[src/rtl/mat_stream_loader.sv]
// mat_stream_loader
//   Turns the host load stream into SRAM writes for the weight memory and the
//   first-layer feature buffer. A command selects either a weight layer range
//   or a feature load; payload beats of LANES x DW bits are then counted and
//   written one cycle after acceptance with registered address and data.
//
// Ports
//   clk, rst_n                 clock, asynchronous active-low reset
//   cmd_valid / cmd_ready      command handshake (ready only in IDLE)
//   cmd_mode                   0 = weight load, 1 = feature load
//   cmd_layer_base/_cnt        weight layer range (weight mode only)
//   in_valid / in_ready        payload beat handshake
//   in_payload                 lane k = bits [k*DW +: DW]
//   w_we/w_addr/w_wdata        weight memory write port
//   f_we/f_addr/f_wdata        feature memory write port
//   done                       one-cycle pulse when a load completes
//   err                        sticky command error, cleared by next command
//   beat_cnt                   beats accepted in current/most recent load
module mat_stream_loader #(
  parameter int DW      = 16,
  parameter int LANES   = 2,
  parameter int LAYER_N = 8,
  parameter int MAT_R   = 16,
  parameter int MAT_C   = 16,
  parameter int W_AW    = $clog2(LAYER_N*MAT_R*MAT_C/LANES),
  parameter int F_AW    = $clog2(MAT_R*MAT_C/LANES)
) (
  input  logic                        clk,
  input  logic                        rst_n,
  input  logic                        cmd_valid,
  output logic                        cmd_ready,
  input  logic                        cmd_mode,
  input  logic [$clog2(LAYER_N)-1:0]  cmd_layer_base,
  input  logic [$clog2(LAYER_N):0]    cmd_layer_cnt,
  input  logic                        in_valid,
  output logic                        in_ready,
  input  logic [DW*LANES-1:0]         in_payload,
  output logic                        w_we,
  output logic [W_AW-1:0]             w_addr,
  output logic [DW*LANES-1:0]         w_wdata,
  output logic                        f_we,
  output logic [F_AW-1:0]             f_addr,
  output logic [DW*LANES-1:0]         f_wdata,
  output logic                        done,
  output logic                        err,
  output logic [15:0]                 beat_cnt
);

  localparam int BUS_W       = DW*LANES;
  // Beats per weight layer; also the beat count of one feature load since
  // (MAT_R/LANES)*MAT_C == MAT_R*(MAT_C/LANES).
  localparam int LAYER_WORDS = MAT_R*MAT_C/LANES;
  localparam int CNT_W       = W_AW + 1;

  typedef enum logic [1:0] {
    ST_IDLE   = 2'd0,
    ST_LOAD_W = 2'd1,
    ST_LOAD_F = 2'd2,
    ST_FLUSH  = 2'd3
  } state_e;

  state_e             state_q, state_d;
  logic [CNT_W-1:0]   idx_q, idx_d;
  logic [CNT_W-1:0]   total_q, total_d;
  logic [W_AW-1:0]    w_base_q, w_base_d;
  logic [15:0]        beat_cnt_q, beat_cnt_d;
  logic               err_q, err_d;
  logic               done_q, done_d;
  logic               rdy_q;
  logic               w_we_q, w_we_d;
  logic [W_AW-1:0]    w_addr_q, w_addr_d;
  logic [BUS_W-1:0]   w_wdata_q, w_wdata_d;
  logic               f_we_q, f_we_d;
  logic [F_AW-1:0]    f_addr_q, f_addr_d;
  logic [BUS_W-1:0]   f_wdata_q, f_wdata_d;

  logic               cmd_fire;
  logic               beat_fire;
  logic               cmd_bad;
  logic [31:0]        layer_end;
  logic               loading;

  assign loading = (state_q == ST_LOAD_W) || (state_q == ST_LOAD_F);

  // rdy_q keeps cmd_ready low while reset is held and until the first edge
  // after release. done_q masks the done cycle so a new command can only be
  // taken the cycle after the done pulse.
  assign cmd_ready = rdy_q && (state_q == ST_IDLE) && !done_q;
  assign in_ready  = loading && (idx_q < total_q);

  assign cmd_fire  = cmd_valid && cmd_ready;
  assign beat_fire = in_valid && in_ready;

  assign layer_end = 32'(cmd_layer_base) + 32'(cmd_layer_cnt);
  assign cmd_bad   = (cmd_layer_cnt == '0) || (layer_end > 32'(LAYER_N));

  always_comb begin
    state_d    = state_q;
    idx_d      = idx_q;
    total_d    = total_q;
    w_base_d   = w_base_q;
    beat_cnt_d = beat_cnt_q;
    err_d      = err_q;
    done_d     = 1'b0;
    w_we_d     = 1'b0;
    w_addr_d   = w_addr_q;
    w_wdata_d  = w_wdata_q;
    f_we_d     = 1'b0;
    f_addr_d   = f_addr_q;
    f_wdata_d  = f_wdata_q;

    unique case (state_q)
      ST_IDLE: begin
        if (cmd_fire) begin
          err_d      = 1'b0;
          beat_cnt_d = '0;
          idx_d      = '0;
          if (!cmd_mode) begin
            if (cmd_bad) begin
              err_d = 1'b1;
            end else begin
              state_d  = ST_LOAD_W;
              total_d  = CNT_W'(cmd_layer_cnt) * CNT_W'(LAYER_WORDS);
              w_base_d = W_AW'(cmd_layer_base) * W_AW'(LAYER_WORDS);
            end
          end else begin
            state_d = ST_LOAD_F;
            total_d = CNT_W'(LAYER_WORDS);
          end
        end
      end

      ST_LOAD_W, ST_LOAD_F: begin
        if (beat_fire) begin
          idx_d = idx_q + CNT_W'(1);
          if (beat_cnt_q != '1) begin
            beat_cnt_d = beat_cnt_q + 16'd1;
          end
          if (state_q == ST_LOAD_W) begin
            w_we_d    = 1'b1;
            w_addr_d  = w_base_q + W_AW'(idx_q);
            w_wdata_d = in_payload;
          end else begin
            f_we_d    = 1'b1;
            f_addr_d  = F_AW'(idx_q);
            f_wdata_d = in_payload;
          end
          if (idx_d == total_q) begin
            state_d = ST_FLUSH;
          end
        end
      end

      ST_FLUSH: begin
        // The final write is on the bus this cycle; done follows it.
        state_d = ST_IDLE;
        done_d  = 1'b1;
      end

      default: begin
        state_d = ST_IDLE;
      end
    endcase
  end

  always_ff @(posedge clk or negedge rst_n) begin
    if (!rst_n) begin
      state_q    <= ST_IDLE;
      idx_q      <= '0;
      total_q    <= '0;
      w_base_q   <= '0;
      beat_cnt_q <= '0;
      err_q      <= 1'b0;
      done_q     <= 1'b0;
      rdy_q      <= 1'b0;
      w_we_q     <= 1'b0;
      w_addr_q   <= '0;
      w_wdata_q  <= '0;
      f_we_q     <= 1'b0;
      f_addr_q   <= '0;
      f_wdata_q  <= '0;
    end else begin
      state_q    <= state_d;
      idx_q      <= idx_d;
      total_q    <= total_d;
      w_base_q   <= w_base_d;
      beat_cnt_q <= beat_cnt_d;
      err_q      <= err_d;
      done_q     <= done_d;
      rdy_q      <= 1'b1;
      w_we_q     <= w_we_d;
      w_addr_q   <= w_addr_d;
      w_wdata_q  <= w_wdata_d;
      f_we_q     <= f_we_d;
      f_addr_q   <= f_addr_d;
      f_wdata_q  <= f_wdata_d;
    end
  end

  assign w_we     = w_we_q;
  assign w_addr   = w_addr_q;
  assign w_wdata  = w_wdata_q;
  assign f_we     = f_we_q;
  assign f_addr   = f_addr_q;
  assign f_wdata  = f_wdata_q;
  assign done     = done_q;
  assign err      = err_q;
  assign beat_cnt = beat_cnt_q;

endmodule

[config.mk]
export PLATFORM = asap7
export DESIGN_NAME = mat_stream_loader
export DESIGN_NICKNAME = d
export VERILOG_FILES = /design/src/rtl/mat_stream_loader.sv
export SDC_FILE = /design/constraint.sdc
export NUM_CORES = 1
export LEC_CHECK = 0
export BUFFER_PORTS_ARGS = -buffer_cell BUFx2_ASAP7_75t_R
export CAP_MARGIN = 20
export CORE_MARGIN = 1
export CORE_UTILIZATION = 41
export CORNER = TC
export DETAILED_ROUTE_END_ITERATION = 16
export GPL_ROUTABILITY_DRIVEN = 0
export GPL_TIMING_DRIVEN = 0
export MAX_ROUTING_LAYER = M5
export PLACE_DENSITY = 0.66
export SLEW_MARGIN = 15
export SYNTH_ARGS = -nofsm -noshare
export SYNTH_HDL_FRONTEND = slang
export SYNTH_SLANG_ARGS = --single-unit
[constraint.sdc]
# times in ps, capacitances in fF
create_clock -name clk -period 320 [get_ports clk]
set_clock_uncertainty 10 [all_clocks]
set_input_delay 32 -clock clk [delete_from_list [all_inputs] [get_ports clk]]
set_output_delay 32 -clock clk [all_outputs]
set_load 2 [all_outputs]
; ---- Word level (Yosys, flattened, before mapping)
; Index checks and enable logic that the tools add are counted.
; W data, S select, Z words.
[word_totals]
inputBits = 44
wordCells = 78
register_bits = 129
[op_classes]
n_eq_ne = 11
muxes = 24
bitwise_logic = 3
n_addsub = 4
n_lt_le_gt_ge = 2
n_reduce_logical = 20
[op_table]
columns = cell, n
row1 = $mux W16, 3
row2 = $mux W11, 4
row3 = $pmux W16 S2, 1
row4 = $pmux W11 S2, 1
row5 = $add A16 B1 Y16 const B, 1
row6 = $ne A16 B16 Y1 const B, 1
row7 = $reduce_and A3 Y1, 4
row8 = $reduce_and A4 Y1, 3
row9 = $add A11 B1 Y11 const B, 1
row10 = $eq A11 B11 Y1, 1
row11 = $lt A11 B11 Y1, 1
row12 = $add A10 B10 Y10, 1
row13 = $mux W2, 5
row14 = $ne A2 B2 Y1 const B, 5
row15 = $mux W1, 9
row16 = $pmux W2 S3, 1
row17 = $add A3 B4 Y5, 1
row18 = $gt A5 B4 Y1 const B, 1
row19 = $logic_and A1 B1 Y1, 5
row20 = $eq A2 B2 Y1 const B, 2
row21 = $logic_not A4 Y1, 1
row22 = $ne A3 B3 Y1 const B, 1
row23 = $not A1 Y1, 3
row24 = $eq A2 B1 Y1 const B, 1
row25 = 6 further kinds, 7

; ---- Logic depth before layout (Yosys ltp)
; Gate-level depths: netlist (run 1).
[depth]
depth_word = 7
mapped_depth = 10
mapped_depth_nobuf = 7

; ---- Worst setup path before layout (run 1)
; No wires, ideal clock.
[synth_path]
path_kind = reg-to-reg
startpoint = reg beat_cnt_q[0], in the netlist beat_cnt[0]
endpoint = reg beat_cnt_q[9], in the netlist beat_cnt[9]
path_slack_ps = -9.4
t_arrival_ps = 290.8
path_buffers = 2
t_required_ps = 281.4
stages_incl_launch_ff = 9
cell_sequence = DFFASRHQNx1 > OR4x1 > OR2x2 > BUFx3 > NOR3x1 > OR3x1 > BUFx3 > OR4x1 > OAI21x1
[synth_via]
elab_chain_len = 4
word_cells_on_any_way = 7
classes_between = add/sub (1) / eq/ne (2) / mux (3) / reduce/logical (1)
[synth_rtl]
columns = element, line_no
row1 = "start, declared", 66  ; logic [15:0] beat_cnt_q, beat_cnt_d;
row2 = "start signal, assigned", 187  ; beat_cnt_q <= beat_cnt_d;
row3 = $add A16 B1 Y16, 137  ; beat_cnt_d = beat_cnt_q + 16'd1;
row4 = $mux W16, 136  ; if (beat_cnt_q != '1) begin
row5 = $mux W16, 134  ; if (beat_fire) begin
row6 = $pmux W16 S2, 112  ; unique case (state_q)
; Parallel ways exist; a longest one is shown, timed or not. The select of a mux whose other input is x is not followed.
; A chain may end at the register's enable or synchronous reset.

; ---- Worst setup path after layout (run 1)
[layout_path]
startpoint = reg idx_q[3]
endpoint = reg state_q[0]
[layout_via]
elab_chain_len = 5
word_cells_on_any_way = 8
classes_between = add/sub (1) / order compare (1) / eq/ne (3) / reduce/logical (3)
[layout_rtl]
columns = element, line_no
row1 = "start, declared", 63  ; logic [CNT_W-1:0] idx_q, idx_d;
row2 = "start signal, assigned", 184  ; idx_q <= idx_d;
row3 = branches (longest 4 deep; another with $add A11 B1 Y11), --
row4 = $reduce_and A4 Y1 (no source line) (*), --
row5 = "end signal, assigned", 183  ; state_q <= state_d;
row6 = "end, declared", 62  ; state_e state_q, state_d;
; Every way passes the cells marked *.

==> flow_metrics.py, run 1 <==
metrics = {
    "outcome": {
        "outcome": "complete, but fails checks",
        "violations": "setup timing",
    },
    "worst_setup_path": {
        "end_kind": "flip-flop",
        "path_cells": "OR4x2, OR3x1, XNOR2x2, AND4x1, AND5x1, OR3x1",
        "start_kind": "flip-flop",
        "worst_path_max_delay_cell": "DFFASRHQNx1",
        "path_max_fanout": 5,
        "crit_path_max_incr_delay_ps": 77,
        "worstPathArrival_ps": 377,
        "worstSetupPathType": "reg -> reg",
        "critPathRequiredTime_ps": 374,
        "crit_top_cell": "OR3x1",
    },
    "run": {
        "maxCapViolations": 0,
    },
    "final_layout": {
        "syn_to_final_growth_pct": 45.4,
        "drive_gt1_share_pct": 51.5,
        "final_cell_mix": "242 x BUFx2, 123 x TIEHIx1, 122 x DFFASRHQNx1",
        "final_cell_area_um2": 130,
        "layout_commonest_cell": "BUFx2",
        "antennaDiodeCount": 0,
        "final_nets": 1077,
        "fin_cells": 1153,
    },
    "global_route": {
        "m2_usage_pct": 20.9,
        "grt_max_degree": 50,
        "top_usage_layer": "M2",
        "grt_first_pass_wirelength_mm": 3.23,
        "m4_usage_pct": 2.52,
        "grt_pass1_vias": 6507,
        "m3_usage_pct": 17.6,
        "grt_overflow_total": 0,
        "grt_usage_pct": 11.7,
    },
    "clocking": {
        "root_buffer": "BUFx4",
        "clkSinkCount": 122,
        "insertion_delay_ps": 85,
        "htree_levels": 4,
        "cts_tree": "built",
        "clk_path_buf_depth": 2,
        "cts_buffers": 17,
        "clkTransAtPathRegs_ps": 16,
    },
    "floorplan": {
        "die_h_um": 16.8,
        "coreArea_um2": 214,
        "initial_core_util_pct": 41.7,
        "dieArea_um2": 281,
        "ios": 147,
        "rows": 54,
        "die-width_um": 16.8,
    },
    "timing": {
        "setup_viol": 11,
        "fmax_mhz": 3100,
        "fin_ws_ps": -2.41,
        "rsz0062_at_grt": "yes",
        "finalCriticalPeriod_ps": 322,
        "relSlewSlack_pct": 60.7,
        "finalCritPeriodShare_pct": 101,
        "slew_viol_final": 0,
        "worst_slew_pin_slew_ps": 126,
        "final_hold_viol_count": 0,
        "fin_setup_tns_ps": -10.6,
        "holdWs_ps": 7.92,
    },
    "route": {
        "wl_m2_um": 797,
        "dr_wl_m3_um": 971,
        "wl_mm": 2.02,
        "drtAntennaViolNets": 0,
        "wl_m4_um": 166,
        "viasPerCell": 6.01,
        "wl_per_cell_um": 1.75,
        "drt_iter0_markers": 90,
        "drcViolationCount": 0,
        "num_vias": 6927,
        "firstDrtPassIters": 4,
    },
    "placement": {
        "port_buffers": 146,
        "dp_cells": 989,
        "place_hpwl_mm": 1.43,
        "dpl_cell_area_um2": 110,
    },
    "synth": {
        "syn_avg_cell_area_um2": 0.146,
        "syn_area_um2": 89.4,
        "synth_seq_area_share_pct": 51.7,
        "synth.distinct_cells": 41,
        "synthCells": 611,
        "yosysWarnings": 1,
        "ys_ff_latch": 122,
    },
    "power_and_ir_drop": {
        "p_leak_nw": 115,
        "powerDensity_mw_per_mm2": 16200,
        "ir_drop_v": 0.00541,
    },
    "min_path": {
        "min_path_type": "in -> reg",
    },
}
final cells by class:
type	instances	area, µm²
repair buffers	283	23.1
clock buffers	17	3.37
inverters	121	5.50
fillers	1115	84.2
tie cells	123	5.38
well taps	108	3.15
plain buffers	27	3.99
clock inverters	15	2.61
multi-input cells	337	36.7
flip-flops and latches	122	46.2
cell usage after synthesis (all sizes together):
cell type,count,share of area (%)
AOI221,1,0.23
NOR3,2,0.36
OR5,1,0.13
XOR2,5,0.90
AND5,1,0.13
OA21,24,2.7
NAND3,1,0.18
OR3,23,2.3
DFFASRHQN,122,52
OA211,11,1.4
XNOR2,6,1.1
AO22,5,0.73
OAI22,1,0.16
AOI22,1,0.16
OR4,14,1.6
NOR2,12,1.2
BUF,30,3.8
AOI211,2,0.39
AND2,70,6.8
TIEHI,1,0.049
AND3,5,0.49
INV,121,6.1
AO32,1,0.13
AO221,2,0.33
AO31,1,0.26
FA,1,0.23
AO21,80,8.8
NAND2,28,2.8
OAI21,19,2.5
AND4,6,0.68
AOI21,7,0.91
OR2,7,0.68
registers in the layout (all words and copies together) (netlist names):
name      cells
idx_q        11
f_addr        7
done          1
w_addr       10
rdy_q         1
beat_cnt     16
w_we          1
w_base_q      3
total_q       4
f_we          1
err           1
f_wdata      32
state_q       2
w_wdata      32
logic make-up (layout without fill, tap and decap cells):
group                    count (synthesis)  after routing  synth area share (%)
buffers and inverters                  151            463                  9.88
adder cells (fa/ha/maj)                  1              1                 0.228
XOR/XNOR                                11             11                  1.99
flip-flops                             122            122                  51.7
AND/OR/NAND/NOR                        170            170                  17.4
other                                    1            123                0.0489
AO/OA/AOI/OAI                          155            155                  18.8
critical path, delay by kind of cell, from the launching register on:
family,cells,cell delay (ps)
xor gates and xnor gates,1,32
DFF,1,77
and+or+nand+nor,5,184
repair_timing:
action,in CTS,in global routing
hold endpoints to repair,111,0
pin swaps,12,15
cloned,2,0
setup endpoints to repair,102,98
resized for setup,59,10
hold buffers,94,0
setup buffers,33,6
report_power, final:
group	switching, W	total (W)	internal [W]
Sequential	0.0000586	0.000612	0.000554
Clock	0.000229	0.000478	0.000248
Combinational	0.000491	0.00101	0.000523
Total	0.000779	0.00210	0.00132
metrics by stage:
stage	power [W]	util, %	setup slack [ps]
after floorplan	0.00126	-	-3.61
after global placement	0.00148	50.8	-30.8
after detailed placement	0.00149	51.2	-31.1
after CTS	0.00210	60.3	-6.10
after global routing	0.00218	60.7	-12.8
final	0.00210	60.7	-2.41
final timing paths:
kind,from,end,slack (ps),depth (start not counted)
worst max-delay path,idx_q[3]$_DFFE_PN0P_,state_q[0]$_DFFE_PN0P_,-2,6
worst min-delay path,cmd_mode,state_q[1]$_DFFE_PN0P_,8,4
worst max register to register,idx_q[3]$_DFFE_PN0P_,state_q[0]$_DFFE_PN0P_,-2,6
worst min register to register,beat_cnt[15]$_DFFE_PN0P_,beat_cnt[15]$_DFFE_PN0P_,47,1
max in group asynchronous,rst_n,w_wdata[3]$_DFFE_PN0P_,227,5
min in group asynchronous,rst_n,w_wdata[25]$_DFFE_PN0P_,10,5
routing by layer:
layer	part of all wire, %	up-vias
M3	48	376
M6	0	0
M2	39	3784
M4	8.2	99
M5	4.2	0
M1	-	2668
M7	0	-
(Power assumes the default switching activity.)
==> inputs of run 2 (changes only) <==
ABC_AREA = 1   (was default)
==> flow_metrics.py, run 2 <==
metrics = {
    "worst_setup_path": {
        "path_max_fanout": 4,
        "critical-path-top-delay-family": "simple AND/OR/NAND/NOR gates",
        "reg2reg_slack_ps": -10,
        "crit_path_max_incr_delay_ps": 76,
        "crit_start": "state_q[0]$_DFFE_PN0P_",
        "worstSetupPathType": "reg -> reg",
        "critPathRequiredTime_ps": 372,
        "worstPathBufferInverterCount": 2,
        "r2r-start": "state_q[0]$_DFFE_PN0P_",
        "start_kind": "flip-flop",
        "path_cells": "AND2x4, NOR2x2, NAND2x2, AOI21x1, NAND2x2, NAND2x2, BUFx6f, BUFx6f, NAND2x1, NAND2x1, AND3x1",
        "crit_top_cell": "NAND2x2",
        "worstPathArrival_ps": 382,
        "end_kind": "flip-flop",
        "worst_path_max_delay_cell": "DFFASRHQNx1",
    },
    "final_layout": {
        "layout_commonest_cell": "BUFx2",
        "drive_gt1_share_pct": 39.9,
        "final_util_pct": 61.9,
        "syn_to_final_growth_pct": 47.7,
        "final_nets": 1150,
        "antennaDiodeCount": 0,
        "final_cell_mix": "271 x BUFx2, 123 x INVx1, 123 x TIEHIx1",
    },
    "synth": {
        "ys.flop_type": "DFFASRHQNx1",
        "async_flop_share_pct": 100,
        "synth_seq_area_share_pct": 51.2,
        "yosysWarnings": 1,
        "synthCells": 645,
        "synth_comb_area_leader": "simple AND/OR/NAND/NOR gates",
        "yosys.area_share.simple_pct": 22.0,
        "yosysTopAreaCellShare_pct": 51.2,
        "synth_area_leaders": "DFFASRHQNx1 51%, NOR2x1 11%, AO21x1 9.0%, INVx1 6.2%, NAND2x1 3.9%",
        "synth_adder_area_share_pct": 0.226,
        "ys_ff_latch": 122,
        "yosysMostFrequentCell": "INVx1",
        "syn_area_um2": 90.4,
        "yosysTopAreaCell": "DFFASRHQNx1",
        "synth_commonest_cells": "129 x INVx1, 122 x DFFASRHQNx1, 118 x NOR2x1",
        "synth_compound_area_share_pct": 16.4,
        "syn_avg_cell_area_um2": 0.140,
        "synth_xor_area_share_pct": 1.42,
        "synth.distinct_cells": 35,
    },
    "global_route": {
        "grt_usage_pct": 11.3,
        "grt_overflow_total": 0,
        "grt_first_pass_wirelength_mm": 3.20,
        "m3_usage_pct": 17.4,
        "top_usage_layer": "M2",
        "grt_pass1_vias": 6677,
        "m2_usage_pct": 20.0,
        "grt_max_degree": 48,
        "m4_usage_pct": 2.58,
    },
    "timing": {
        "setup_viol": 17,
        "relSlewSlack_pct": 41.9,
        "finalCriticalPeriod_ps": 330,
        "fmax_mhz": 3030,
        "holdWs_ps": 5.25,
        "slew_viol_final": 0,
        "worst_slew_pin_slew_ps": 186,
        "rsz0062_at_grt": "yes",
        "final_hold_viol_count": 0,
        "fin_setup_tns_ps": -67.2,
        "fin_ws_ps": -9.57,
        "finalCritPeriodShare_pct": 103,
    },
    "route": {
        "drt_iter0_markers": 156,
        "drtAntennaViolNets": 0,
        "num_vias": 7090,
        "viasPerCell": 5.78,
        "drcViolationCount": 0,
        "wl_mm": 2.05,
        "firstDrtPassIters": 4,
        "wl_per_cell_um": 1.67,
    },
    "placement": {
        "port_buffers": 146,
        "dpl_worst_slack_ps": -69.4,
        "place_hpwl_mm": 1.37,
    },
    "clocking": {
        "cts_tree": "built",
        "insertion_delay_ps": 83,
        "cts_buffers": 17,
        "htree_levels": 4,
        "clkTransAtPathRegs_ps": 16,
        "clk_path_buf_depth": 2,
        "root_buffer": "BUFx4",
        "clkSinkCount": 122,
    },
    "power_and_ir_drop": {
        "powerDensity_mw_per_mm2": 20100,
        "ir_drop_v": 0.00586,
        "p_leak_nw": 102,
    },
    "outcome": {
        "violations": "setup timing",
        "outcome": "complete, but fails checks",
    },
    "floorplan": {
        "rows": 54,
        "coreArea_um2": 216,
        "dieArea_um2": 284,
        "die-width_um": 16.8,
        "die_h_um": 16.8,
        "initial_core_util_pct": 41.9,
        "ios": 147,
    },
    "run": {
        "maxCapViolations": 0,
    },
    "min_path": {
        "min_path_type": "in -> async",
    },
}
[run 2: cell types whose count changed after synthesis, sizes merged, moves of 10 or more]
cell,previous run,this run
NOR2,12,122
AND2,70,8
OR3,23,1
NAND2,28,43
AO21,80,93
OA21,24,11
OR4,14,1
AND3,5,16
OA211,11,0
INV,121,131
[run 2: worst min-delay path: stages]
cell    delay [ps]
BUFx2           13
BUFx2           15
BUFx2           16
BUFx4           24
BUFx24          26
[run 2: final cells by class]
type	count	area [µm²]
multi-input cells	367	38.0
repair buffers	324	26.5
clock buffers	17	3.37
well taps	108	3.15
tie cells	123	5.38
flip-flops and latches	122	46.2
plain buffers	19	3.11
clock inverters	15	1.87
inverters	131	5.89
fillers	1171	82.2
[run 2: through the flow]
step | instances | instance area (µm²) | total power, W
2_1_floorplan | 767 | 98.0 | 0.00174
3_3_place_gp | 1021 | 112 | 0.00205
3_5_place_dp | 1023 | 113 | 0.00205
4_1_cts | 1201 | 130 | 0.00260
5_1_grt | 1226 | 134 | 0.00278
6_report | 1226 | 134 | 0.00268
[run 2: timing repair]
| item | in CTS | in global routing |
|---|---|---|
| setup buffers | 21 | 26 |
| resized for setup | 13 | 60 |
| gates cloned | 0 | 7 |
| pin swaps | 7 | 22 |
| hold endpoints to repair | 117 | 0 |
| hold buffers | 125 | 0 |
| setup endpoints to repair | 119 | 105 |
[run 2: power breakdown]
group | switching [W] | internal [W]
Sequential | 0.000159 | 0.000707
Clock | 0.000217 | 0.000244
Combinational | 0.000673 | 0.000679
Total | 0.00105 | 0.00163
[run 2: metal layers]
| layer | vias up | routed length [µm] | share of wire [%] |
|---|---|---|---|
| M3 | 380 | 1010 | 49 |
| M6 | 0 | 0 | 0 |
| M7 | - | 0 | 0 |
| M4 | 80 | 194 | 9.5 |
| M1 | 2785 | - | - |
| M2 | 3845 | 778 | 38 |
| M5 | 0 | 68 | 3.3 |
[run 2: worst paths after layout]
check                                           end  cells past startpoint
setup / recovery               idx_q[2]$_DFFE_PN0P_                     11
hold / removal              f_wdata[18]$_DFFE_PN0P_                      5
setup reg to reg               idx_q[2]$_DFFE_PN0P_                     11
hold reg to reg            beat_cnt[14]$_DFFE_PN0P_                      1
max in group asynchronous   beat_cnt[4]$_DFFE_PN0P_                      5
min in group clk             state_q[1]$_DFFE_PN0P_                      6
[run 2: cells by family after synthesis]
family | Yosys count
simple gates | 209
buf+inv | 155
xor+xnor | 8
compound gates | 149
flops | 122
fa+ha+maj | 1
other cells | 1
==> inputs of run 3 (changes only) <==
CORE_UTILIZATION = 32   (was 41)
PLACE_DENSITY = default   (was 0.66)
==> flow_metrics.py, run 3 (synthesized netlist as in run 2, its figures left out) <==
metrics = {
    "outcome": {
        "outcome": "complete, but fails checks",
        "violations": "setup timing",
    },
    "timing": {
        "fin_ws_ps": -7.95,
        "fmax_mhz": 3050,
        "finalCriticalPeriod_ps": 328,
        "worst_slew_pin_slew_ps": 200,
        "final_hold_viol_count": 0,
        "fin_setup_tns_ps": -51.0,
        "finalCritPeriodShare_pct": 102,
        "rsz0062_at_grt": "yes",
        "slew_viol_final": 0,
        "setup_viol": 12,
        "relSlewSlack_pct": 37.4,
    },
    "final_layout": {
        "layout_commonest_cell": "BUFx2",
        "fillers": 1420,
        "drive_gt1_share_pct": 39.9,
        "final_cell_mix": "273 x BUFx2, 125 x INVx1, 123 x TIEHIx1",
        "final_cell_area_um2": 135,
        "antennaDiodeCount": 0,
        "syn_to_final_growth_pct": 49.4,
        "final_nets": 1151,
    },
    "clocking": {
        "cts_tree": "built",
        "htree_levels": 4,
        "clkSinkCount": 122,
        "clk_path_buf_depth": 2,
        "clkTransAtPathRegs_ps": 16,
        "root_buffer": "BUFx4",
        "cts_buffers": 17,
        "insertion_delay_ps": 85,
    },
    "worst_setup_path": {
        "worstPathArrival_ps": 286,
        "start_kind": "flip-flop",
        "rr_worst_depth": 12,
        "end_kind": "primary output",
        "critPathRequiredTime_ps": 278,
        "timing.rr.end": "beat_cnt[8]$_DFFE_PN0P_",
        "path_max_fanout": 3,
        "r2r-start": "state_q[0]$_DFFE_PN0P_",
        "worstSetupPathType": "reg -> out",
        "reg2reg_slack_ps": -6,
    },
    "min_path": {
        "whs_path_depth": 6,
        "min_from": "in_valid",
        "min_path_type": "in -> reg",
        "worstHoldEndpoint": "state_q[1]$_DFFE_PN0P_",
    },
    "placement": {
        "place_hpwl_mm": 1.48,
        "dpl_cell_area_um2": 113,
        "port_buffers": 146,
        "dpl_worst_slack_ps": -71.9,
    },
    "global_route": {
        "grt_overflow_total": 0,
        "grt_max_degree": 42,
        "grt_first_pass_wirelength_mm": 3.35,
        "grt_pass1_vias": 6811,
        "grt_usage_pct": 9.76,
    },
    "route": {
        "wl_mm": 2.17,
        "drtAntennaViolNets": 0,
        "viasPerCell": 5.75,
        "firstDrtPassIters": 4,
        "drt_iter0_markers": 89,
        "drcViolationCount": 0,
        "dr_wl_m3_mm": 1.05,
        "wl_m2_um": 862,
        "wl_m4_um": 204,
        "num_vias": 7137,
        "wl_per_cell_um": 1.74,
    },
    "floorplan": {
        "die_h_um": 18.8,
        "die-width_um": 18.8,
        "rows": 61,
        "ios": 147,
        "dieArea_um2": 354,
        "initial_core_util_pct": 32.8,
        "coreArea_um2": 276,
    },
    "power_and_ir_drop": {
        "p_leak_nw": 102,
        "powerDensity_mw_per_mm2": 20100,
        "ir_drop_v": 0.00517,
    },
    "run": {
        "maxCapViolations": 0,
    },
}
run 3: power breakdown:
part | internal [W] | switching (W)
logic | 0.000678 | 0.000675
registers | 0.000706 | 0.000163
clock network | 0.000259 | 0.000234
total | 0.00164 | 0.00107
run 3: area by class of cell:
cell class / instances / area (µm²) / share of cell area, %
clock buffers: 18 / 3.54 / 2.62
tie cells: 123 / 5.38 / 3.98
clock inverters: 14 / 2.84 / 2.10
well taps: 122 / 3.56 / 2.63
flip-flops and latches: 122 / 46.2 / 34.2
plain buffers: 18 / 2.87 / 2.13
multi-input cells: 367 / 38.1 / 28.2
inverters: 131 / 5.86 / 4.34
repair buffers: 326 / 26.7 / 19.7
run 3: metrics by stage:
stage	instances	utilization, %	power [W]	hold WS [ps]
2_1_floorplan	767	-	0.00174	0.837
3_3_place_gp	1035	40.7	0.00205	45.9
3_5_place_dp	1037	41.0	0.00206	45.6
4_1_cts	1221	47.9	0.00267	0.707
5_1_grt	1241	49.0	0.00283	0.693
6_report	1241	49.0	0.00272	3.04
run 3: worst max path at each step:
stage | from | endpoint | slack, ps
6_report | state_q[0]$_DFFE_PN0P_ | in_ready | -8
3_5_place_dp | state_q[1]$_DFFE_PN0P_ | beat_cnt[6]$_DFFE_PN0P_ | -72
2_1_floorplan | state_q[1]$_DFFE_PN0P_ | beat_cnt[6]$_DFFE_PN0P_ | -45
3_3_place_gp | state_q[1]$_DFFE_PN0P_ | beat_cnt[6]$_DFFE_PN0P_ | -70
5_1_grt | state_q[0]$_DFFE_PN0P_ | in_ready | -20
4_1_cts | state_q[1]$_DFFE_PN0P_ | in_ready | -12
run 3: layer usage:
| metal | global-route usage [%] | up-vias | part of all wire [%] |
|---|---|---|---|
| M5 | 1.66 | 0 | 2.3 |
| M4 | 2.51 | 70 | 9.4 |
| M7 | - | - | 0 |
| M3 | 14.9 | 386 | 48 |
| M2 | 17.6 | 3894 | 40 |
| M6 | - | 0 | 0 |
| M1 | - | 2787 | - |
run 3: repair_timing:
| item | 4_1_cts | 5_1_grt |
|---|---|---|
| gates cloned | 1 | 4 |
| setup buffers | 25 | 23 |
| hold buffers | 126 | 0 |
| gates resized for setup | 19 | 43 |
| hold endpoints to repair | 121 | 0 |
| pin swaps | 11 | 16 |
| endpoints found under the setup margin | 119 | 93 |
run 3: worst max-delay path: stages (launching register included):
cell	delay, ps
DFFASRHQNx1	76
AND2x4	34
NOR2x2	14
NAND2x2	10
AOI21x1	23
BUFx3	26
BUFx6f	17
